### config.mk
export PLATFORM = ihp-sg13g2
export DESIGN_NAME = sbox_share_scheduler
export DESIGN_NICKNAME = d
export VERILOG_FILES = /design/src/rtl/sbox_share_scheduler_pkg.sv /design/src/rtl/sbox_share_scheduler_sbox_word.sv /design/src/rtl/sbox_share_scheduler.sv
export SDC_FILE = /design/constraint.sdc
export NUM_CORES = 2
export LEC_CHECK = 0
export BUFFER_PORTS_ARGS = -buffer_cell sg13g2_buf_4
export CORE_MARGIN = 22
export CORE_UTILIZATION = 43
export CTS_BUF_LIST = sg13g2_buf_16
export DETAILED_ROUTE_END_ITERATION = 6
export PLACE_DENSITY_LB_ADDON = 0.25
export SLEW_MARGIN = 20
export SYNTH_ARGS = -nofsm -noshare
export SYNTH_HDL_FRONTEND = slang
export SYNTH_SLANG_ARGS = --single-unit
### constraint.sdc
create_clock -name clk -period 6.5 [get_ports clk]
set_clock_uncertainty 0.15 [all_clocks]
set_input_delay 0.65 -clock clk [delete_from_list [all_inputs] [get_ports clk]]
set_output_delay 0.65 -clock clk [all_outputs]
set_load 0.1 [all_outputs]
### src/rtl/sbox_share_scheduler_pkg.sv
// Shared definitions for the time-multiplexed S-box lane: AES S-box table,
// scheduler state encoding and datapath widths.
package sbox_share_scheduler_pkg;

  localparam int WORD_W  = 32;
  localparam int STATE_W = 128;

  typedef enum logic [1:0] {
    IDLE    = 2'd0,
    ST_PASS = 2'd1,
    KW_PASS = 2'd2
  } sched_state_e;

  localparam logic [7:0] SBOX [256] = '{
    8'h63, 8'h7c, 8'h77, 8'h7b, 8'hf2, 8'h6b, 8'h6f, 8'hc5, 8'h30, 8'h01, 8'h67, 8'h2b, 8'hfe, 8'hd7, 8'hab, 8'h76,
    8'hca, 8'h82, 8'hc9, 8'h7d, 8'hfa, 8'h59, 8'h47, 8'hf0, 8'had, 8'hd4, 8'ha2, 8'haf, 8'h9c, 8'ha4, 8'h72, 8'hc0,
    8'hb7, 8'hfd, 8'h93, 8'h26, 8'h36, 8'h3f, 8'hf7, 8'hcc, 8'h34, 8'ha5, 8'he5, 8'hf1, 8'h71, 8'hd8, 8'h31, 8'h15,
    8'h04, 8'hc7, 8'h23, 8'hc3, 8'h18, 8'h96, 8'h05, 8'h9a, 8'h07, 8'h12, 8'h80, 8'he2, 8'heb, 8'h27, 8'hb2, 8'h75,
    8'h09, 8'h83, 8'h2c, 8'h1a, 8'h1b, 8'h6e, 8'h5a, 8'ha0, 8'h52, 8'h3b, 8'hd6, 8'hb3, 8'h29, 8'he3, 8'h2f, 8'h84,
    8'h53, 8'hd1, 8'h00, 8'hed, 8'h20, 8'hfc, 8'hb1, 8'h5b, 8'h6a, 8'hcb, 8'hbe, 8'h39, 8'h4a, 8'h4c, 8'h58, 8'hcf,
    8'hd0, 8'hef, 8'haa, 8'hfb, 8'h43, 8'h4d, 8'h33, 8'h85, 8'h45, 8'hf9, 8'h02, 8'h7f, 8'h50, 8'h3c, 8'h9f, 8'ha8,
    8'h51, 8'ha3, 8'h40, 8'h8f, 8'h92, 8'h9d, 8'h38, 8'hf5, 8'hbc, 8'hb6, 8'hda, 8'h21, 8'h10, 8'hff, 8'hf3, 8'hd2,
    8'hcd, 8'h0c, 8'h13, 8'hec, 8'h5f, 8'h97, 8'h44, 8'h17, 8'hc4, 8'ha7, 8'h7e, 8'h3d, 8'h64, 8'h5d, 8'h19, 8'h73,
    8'h60, 8'h81, 8'h4f, 8'hdc, 8'h22, 8'h2a, 8'h90, 8'h88, 8'h46, 8'hee, 8'hb8, 8'h14, 8'hde, 8'h5e, 8'h0b, 8'hdb,
    8'he0, 8'h32, 8'h3a, 8'h0a, 8'h49, 8'h06, 8'h24, 8'h5c, 8'hc2, 8'hd3, 8'hac, 8'h62, 8'h91, 8'h95, 8'he4, 8'h79,
    8'he7, 8'hc8, 8'h37, 8'h6d, 8'h8d, 8'hd5, 8'h4e, 8'ha9, 8'h6c, 8'h56, 8'hf4, 8'hea, 8'h65, 8'h7a, 8'hae, 8'h08,
    8'hba, 8'h78, 8'h25, 8'h2e, 8'h1c, 8'ha6, 8'hb4, 8'hc6, 8'he8, 8'hdd, 8'h74, 8'h1f, 8'h4b, 8'hbd, 8'h8b, 8'h8a,
    8'h70, 8'h3e, 8'hb5, 8'h66, 8'h48, 8'h03, 8'hf6, 8'h0e, 8'h61, 8'h35, 8'h57, 8'hb9, 8'h86, 8'hc1, 8'h1d, 8'h9e,
    8'he1, 8'hf8, 8'h98, 8'h11, 8'h69, 8'hd9, 8'h8e, 8'h94, 8'h9b, 8'h1e, 8'h87, 8'he9, 8'hce, 8'h55, 8'h28, 8'hdf,
    8'h8c, 8'ha1, 8'h89, 8'h0d, 8'hbf, 8'he6, 8'h42, 8'h68, 8'h41, 8'h99, 8'h2d, 8'h0f, 8'hb0, 8'h54, 8'hbb, 8'h16
  };

  function automatic logic [7:0] sbox_byte(input logic [7:0] b);
    return SBOX[b];
  endfunction

endpackage

### src/rtl/sbox_share_scheduler_sbox_word.sv
// One 32-bit S-box lane: four independent combinational byte S-boxes,
// byte positions preserved.
module sbox_share_scheduler_sbox_word
  import sbox_share_scheduler_pkg::*;
(
  input  logic [WORD_W-1:0] i_word,
  output logic [WORD_W-1:0] o_word
);

  for (genvar g = 0; g < WORD_W / 8; g++) begin : g_byte
    assign o_word[8*g +: 8] = sbox_byte(i_word[8*g +: 8]);
  end

endmodule

### src/rtl/sbox_share_scheduler.sv
// Shares one 32-bit S-box lane between a 128-bit SubBytes requester (four
// word passes) and a 32-bit SubWord requester that may be slotted between passes.
module sbox_share_scheduler
  import sbox_share_scheduler_pkg::*;
#(
  parameter bit KEY_PRIORITY = 1'b1,
  parameter bit KEY_PREEMPT  = 1'b1
) (
  input  logic               clk,
  input  logic               rst,
  input  logic               st_valid,
  output logic               st_ready,
  input  logic [STATE_W-1:0] st_data,
  output logic               st_done,
  output logic [STATE_W-1:0] st_result,
  input  logic               kw_valid,
  output logic               kw_ready,
  input  logic [WORD_W-1:0]  kw_word,
  output logic               kw_done,
  output logic [WORD_W-1:0]  kw_result,
  output logic               busy
);

  sched_state_e       r_state;
  logic [STATE_W-1:0] r_st_buf;
  logic [WORD_W-1:0]  r_kw_buf;
  logic [1:0]         r_cnt;
  logic               r_resume;
  logic               r_st_done;
  logic               r_kw_done;
  logic [STATE_W-1:0] r_st_result;
  logic [WORD_W-1:0]  r_kw_result;

  logic [WORD_W-1:0]  w_lane_in;
  logic [WORD_W-1:0]  w_lane_out;
  logic               w_idle;
  logic               w_st_pass;
  logic               w_st_ready;
  logic               w_kw_ready;
  logic               w_st_acc;
  logic               w_kw_acc;

  // Word cnt=i lives at bits [127-32i -: 32]; {~cnt, 5'd31} is that top index.
  always_comb begin
    w_idle     = (r_state == IDLE);
    w_st_pass  = (r_state == ST_PASS);
    w_st_ready = w_idle && !(kw_valid && KEY_PRIORITY);
    w_kw_ready = (w_idle && (KEY_PRIORITY || !st_valid)) || (w_st_pass && KEY_PREEMPT);
    w_st_acc   = st_valid && w_st_ready;
    w_kw_acc   = kw_valid && w_kw_ready;
    if (r_state == KW_PASS) begin
      w_lane_in = r_kw_buf;
    end else begin
      w_lane_in = r_st_buf[{~r_cnt, 5'd31} -: WORD_W];
    end
  end

  sbox_share_scheduler_sbox_word u_lane (
    .i_word (w_lane_in),
    .o_word (w_lane_out)
  );

  // Scheduler FSM with registered results and done pulses.
  always_ff @(posedge clk or posedge rst) begin
    if (rst) begin
      r_state     <= IDLE;
      r_st_buf    <= {STATE_W{1'b0}};
      r_kw_buf    <= {WORD_W{1'b0}};
      r_cnt       <= 2'd0;
      r_resume    <= 1'b0;
      r_st_done   <= 1'b0;
      r_kw_done   <= 1'b0;
      r_st_result <= {STATE_W{1'b0}};
      r_kw_result <= {WORD_W{1'b0}};
    end else begin
      r_st_done <= 1'b0;
      r_kw_done <= 1'b0;
      case (r_state)
        IDLE: begin
          if (w_kw_acc) begin
            r_kw_buf <= kw_word;
            r_resume <= 1'b0;
            r_state  <= KW_PASS;
          end else if (w_st_acc) begin
            r_st_buf <= st_data;
            r_cnt    <= 2'd0;
            r_state  <= ST_PASS;
          end else begin
            r_state <= IDLE;
          end
        end
        ST_PASS: begin
          r_st_result[{~r_cnt, 5'd31} -: WORD_W] <= w_lane_out;
          r_cnt <= r_cnt + 2'd1;
          if (r_cnt == 2'd3) begin
            r_st_done <= 1'b1;
          end
          // A key taken on the last pass completes the state now and returns to IDLE.
          if (w_kw_acc) begin
            r_kw_buf <= kw_word;
            r_resume <= (r_cnt != 2'd3);
            r_state  <= KW_PASS;
          end else if (r_cnt == 2'd3) begin
            r_state <= IDLE;
          end else begin
            r_state <= ST_PASS;
          end
        end
        KW_PASS: begin
          r_kw_result <= w_lane_out;
          r_kw_done   <= 1'b1;
          r_state     <= r_resume ? ST_PASS : IDLE;
        end
        default: begin
          r_state <= IDLE;
        end
      endcase
    end
  end

  assign st_ready  = w_st_ready;
  assign kw_ready  = w_kw_ready;
  assign st_done   = r_st_done;
  assign kw_done   = r_kw_done;
  assign st_result = r_st_result;
  assign kw_result = r_kw_result;
  assign busy      = (r_state != IDLE);

endmodule
==> flow_summary.toml <==
[outcome]
status = "complete, no violations"

[timing]
rsz0062_at_grt = "false"
final_max_slew_viol_count = 0
drv_fanout = 0
fmax_ghz = 0.254
relSlewSlack_pct = 67.4
layout_min_cycle_time_ns = 3.93
setup_viol = 0
whs_ns = 0.134
setup_ws_ns = 2.57
period_share_pct = 60.5
fin_tns_setup_ns = 0
hold_viol_final = 0
tightest_slew_ns = 0.818

[floorplan]
pin_count = 329
fp-row-count = 92
fp.coreArea_um2 = 121000
initial_core_util_pct = 43.2
fp.dieW_um = 393
taps = 0
dieArea_um2 = 154000
die_y_um = 393

[layout]
areaGrowthSynthToFinish_pct = 8.00
fin_nets = 4126
nFillCells = 7271
drive_above_1_share_pct = 11.3
final-seq-area_um2 = 16000
final_area_um2 = 56500
multi_input_area_um2 = 29100
n_antenna_cell = 0

[placed_design]
hpwlAfterDp_mm = 131
dpl_cell_area_um2 = 53900
place_congestion = 0.628
port_buffers = 328
dp_worst_setup_slack_ns = 2.62

[clock_tree]
cts_resized = 0
clk-insertion-delay-late_ns = 0.29
ctsHoldBuffers = 0
root_buffer = "buf_16"
h-tree-depth = 3
post_cts.repair.setup_buffers = 0
clkTransAtPathRegs_ns = 0.02
clk_path_buf_depth = 3
numCtsBuffers = 50
cts_sinks = 327
cts_tree = "done"

[worst_hold_path]
worstHoldPathCells = 2
holdPathEnd = "st_result[116]"
min_from = "st_result[116]"
hold_class = "register to register"

[synth]
synth_seq_cells = 327
synthDistinctLibCells = 40
yosysTopAreaCell = "dfrbpq_1"
syn_inst = 3615
ys_seq_area_share_pct = 30.6
yosysTopAreaCellShare_pct = 30.6
syn_avg_cell_area_um2 = 14.5
synth_warnings = 1
synth_fp_nets = 3779
syn_area_um2 = 52300
synth_area_leaders = "dfrbpq_1 (31%), mux2_1 (9.0%), o21ai_1 (8.4%), a21oi_1 (5.3%), a221oi_1 (4.4%)"

[worst_setup_path]
slowest_delay_ns = 0.54
r2r_setup_slack_ns = 2.57
cp_slowest_cell = "nand4_1"
worstSetupPathType = "register to register"
rr_startpoint = "r_cnt[0]"
worstSetupStartpointType = "register"
worstPathCellList = "buf_1, buf_1, buf_1, mux4_1, mux2_1, buf_1, nand4_1, nand2b_1, o21ai_1, a221oi_1, a221oi_1, o21ai_1, o21ai_1"
path_buf_inv = 4
required_ns = 6.49
end_kind = "register"
r2r_cells = 13
timing.rr.end = "st_result[73]"
path_max_fanout = 8
cpLargestDelayFamily = "buffers and inverters"
cpMostUsedCell = "buf_1"
arrival_ns = 3.92

[routing]
detail_route.first_pass.iterations = 5
vias_per_cell = 7.69
drt_iter0_drc = 3064
drc = 0
wl_per_cell_um = 40.9
via_count = 30500
drt-total-wl_mm = 162
drtAntennaViolNets = 0

[grt]
antenna_found_initial = 0
grt_pass1_vias = 29900
grt_usage_pct = 13.2
grt_max_degree = 9
grt_pass1_wl_mm = 235
overflow = 0

[flow_run]
drv_cap = 0
[worst reg2reg max path, stage delays in order (launching register included)]
cell and delay, ns:
dfrbpq_1 0.19, buf_1 0.28, buf_1 0.41, buf_1 0.45, mux4_1 0.36, mux2_1 0.16, buf_1 0.19, nand4_1 0.54
nand2b_1 0.27, o21ai_1 0.08, a221oi_1 0.11, a221oi_1 0.12, o21ai_1 0.32, o21ai_1 0.16
[layout make-up]
class                   instances  area share [%]
clock buffers                  57            4.58
clock inverters                 1         0.00964
inverters                      22           0.225
multi-input cells            2700            51.5
flip-flops and latches        327            28.4
repair buffers                861            15.3
[cells in the mapped netlist (all sizes together)]
cell / count
buf: 566
o21ai: 483
dfrbpq: 327
a21oi: 320
nand2: 298
mux2: 259
nor2: 225
a221oi: 160
a22oi: 157
nand3: 136
nor2b: 96
and2: 85
nand2b: 81
nor3: 69
a21o: 60
nand4: 57
nor4: 46
or2: 43
mux4: 33
inv: 22
nand3b: 21
or4: 17
and3: 16
xnor2: 12
and4: 10
or3: 9
xor2: 7
[worst max path at each step]
| stage | startpoint | endpoint | slack (ns) | cells past startpoint |
|---|---|---|---|---|
| 2_1_floorplan | rst | kw_done | 2.71 | 1 |
| 3_3_place_gp | r_cnt[0] | st_result[100] | 2.69 | 14 |
| 3_5_place_dp | r_cnt[0] | st_result[68] | 2.62 | 14 |
| 4_1_cts | r_cnt[0] | st_result[36] | 2.61 | 14 |
| 5_1_grt | r_cnt[0] | st_result[74] | 2.32 | 15 |
| 6_report | r_cnt[0] | st_result[73] | 2.57 | 13 |
[flip-flops by register name (all words and copies together), names as in the netlist]
signal / flops
r_st_buf: 128
st_result: 128
kw_result: 32
r_kw_buf: 32
r_cnt: 2
r_state: 2
kw_done: 1
r_resume: 1
st_done: 1
[metal layers]
| metal | vias to the layer above | global-route usage, % | part of all wire [%] | routed length (um) |
|---|---|---|---|---|
| Metal3 | 2132 | 24.7 | 52 | 84200 |
| Metal5 | - | 0.185 | 1.0 | 1700 |
| Metal2 | 14300 | 27.0 | 38 | 61600 |
| Metal4 | 176 | 1.06 | 9.1 | 14800 |
| Metal1 | 13900 | - | - | - |
[cells by family (layout without fill, tap and decap cells)]
logic type / Yosys count / count (layout) / synth area share [%]
mux: 292 / 292 / 11.4
buf+inv: 588 / 941 / 13.7
simple gates: 1209 / 1209 / 20.5
xor+xnor: 19 / 19 / 0.527
flops: 327 / 327 / 30.6
compound gates: 1180 / 1180 / 23.2
[through the flow]
| stage | instances | utilization (%) |
|---|---|---|
| floorplan | 3615 | - |
| detailed placement | 3910 | 44.5 |
| finish | 3968 | 46.6 |
| CTS | 3968 | 46.6 |
| global route | 3968 | 46.6 |
| global placement | 3910 | 44.5 |
[cells in the final DEF (no fill, tap or decap), drive strengths merged]
cell / Yosys / final
nand2: 298 / 298
or2: 43 / 43
o21ai: 483 / 483
inv: 22 / 23
a22oi: 157 / 157
buf: 566 / 918
mux4: 33 / 33
or4: 17 / 17
or3: 9 / 9
nor3: 69 / 69
a21oi: 320 / 320
nand2b: 81 / 81
xnor2: 12 / 12
a221oi: 160 / 160
nor4: 46 / 46
dfrbpq: 327 / 327
nor2: 225 / 225
and4: 10 / 10
nand3: 136 / 136
and2: 85 / 85
nand4: 57 / 57
mux2: 259 / 259
xor2: 7 / 7
nor2b: 96 / 96
a21o: 60 / 60
and3: 16 / 16
nand3b: 21 / 21
Power is left out: the tool's default activity adds up to more than one toggle a clock period on the data nets, which glitch-free logic cannot reach.
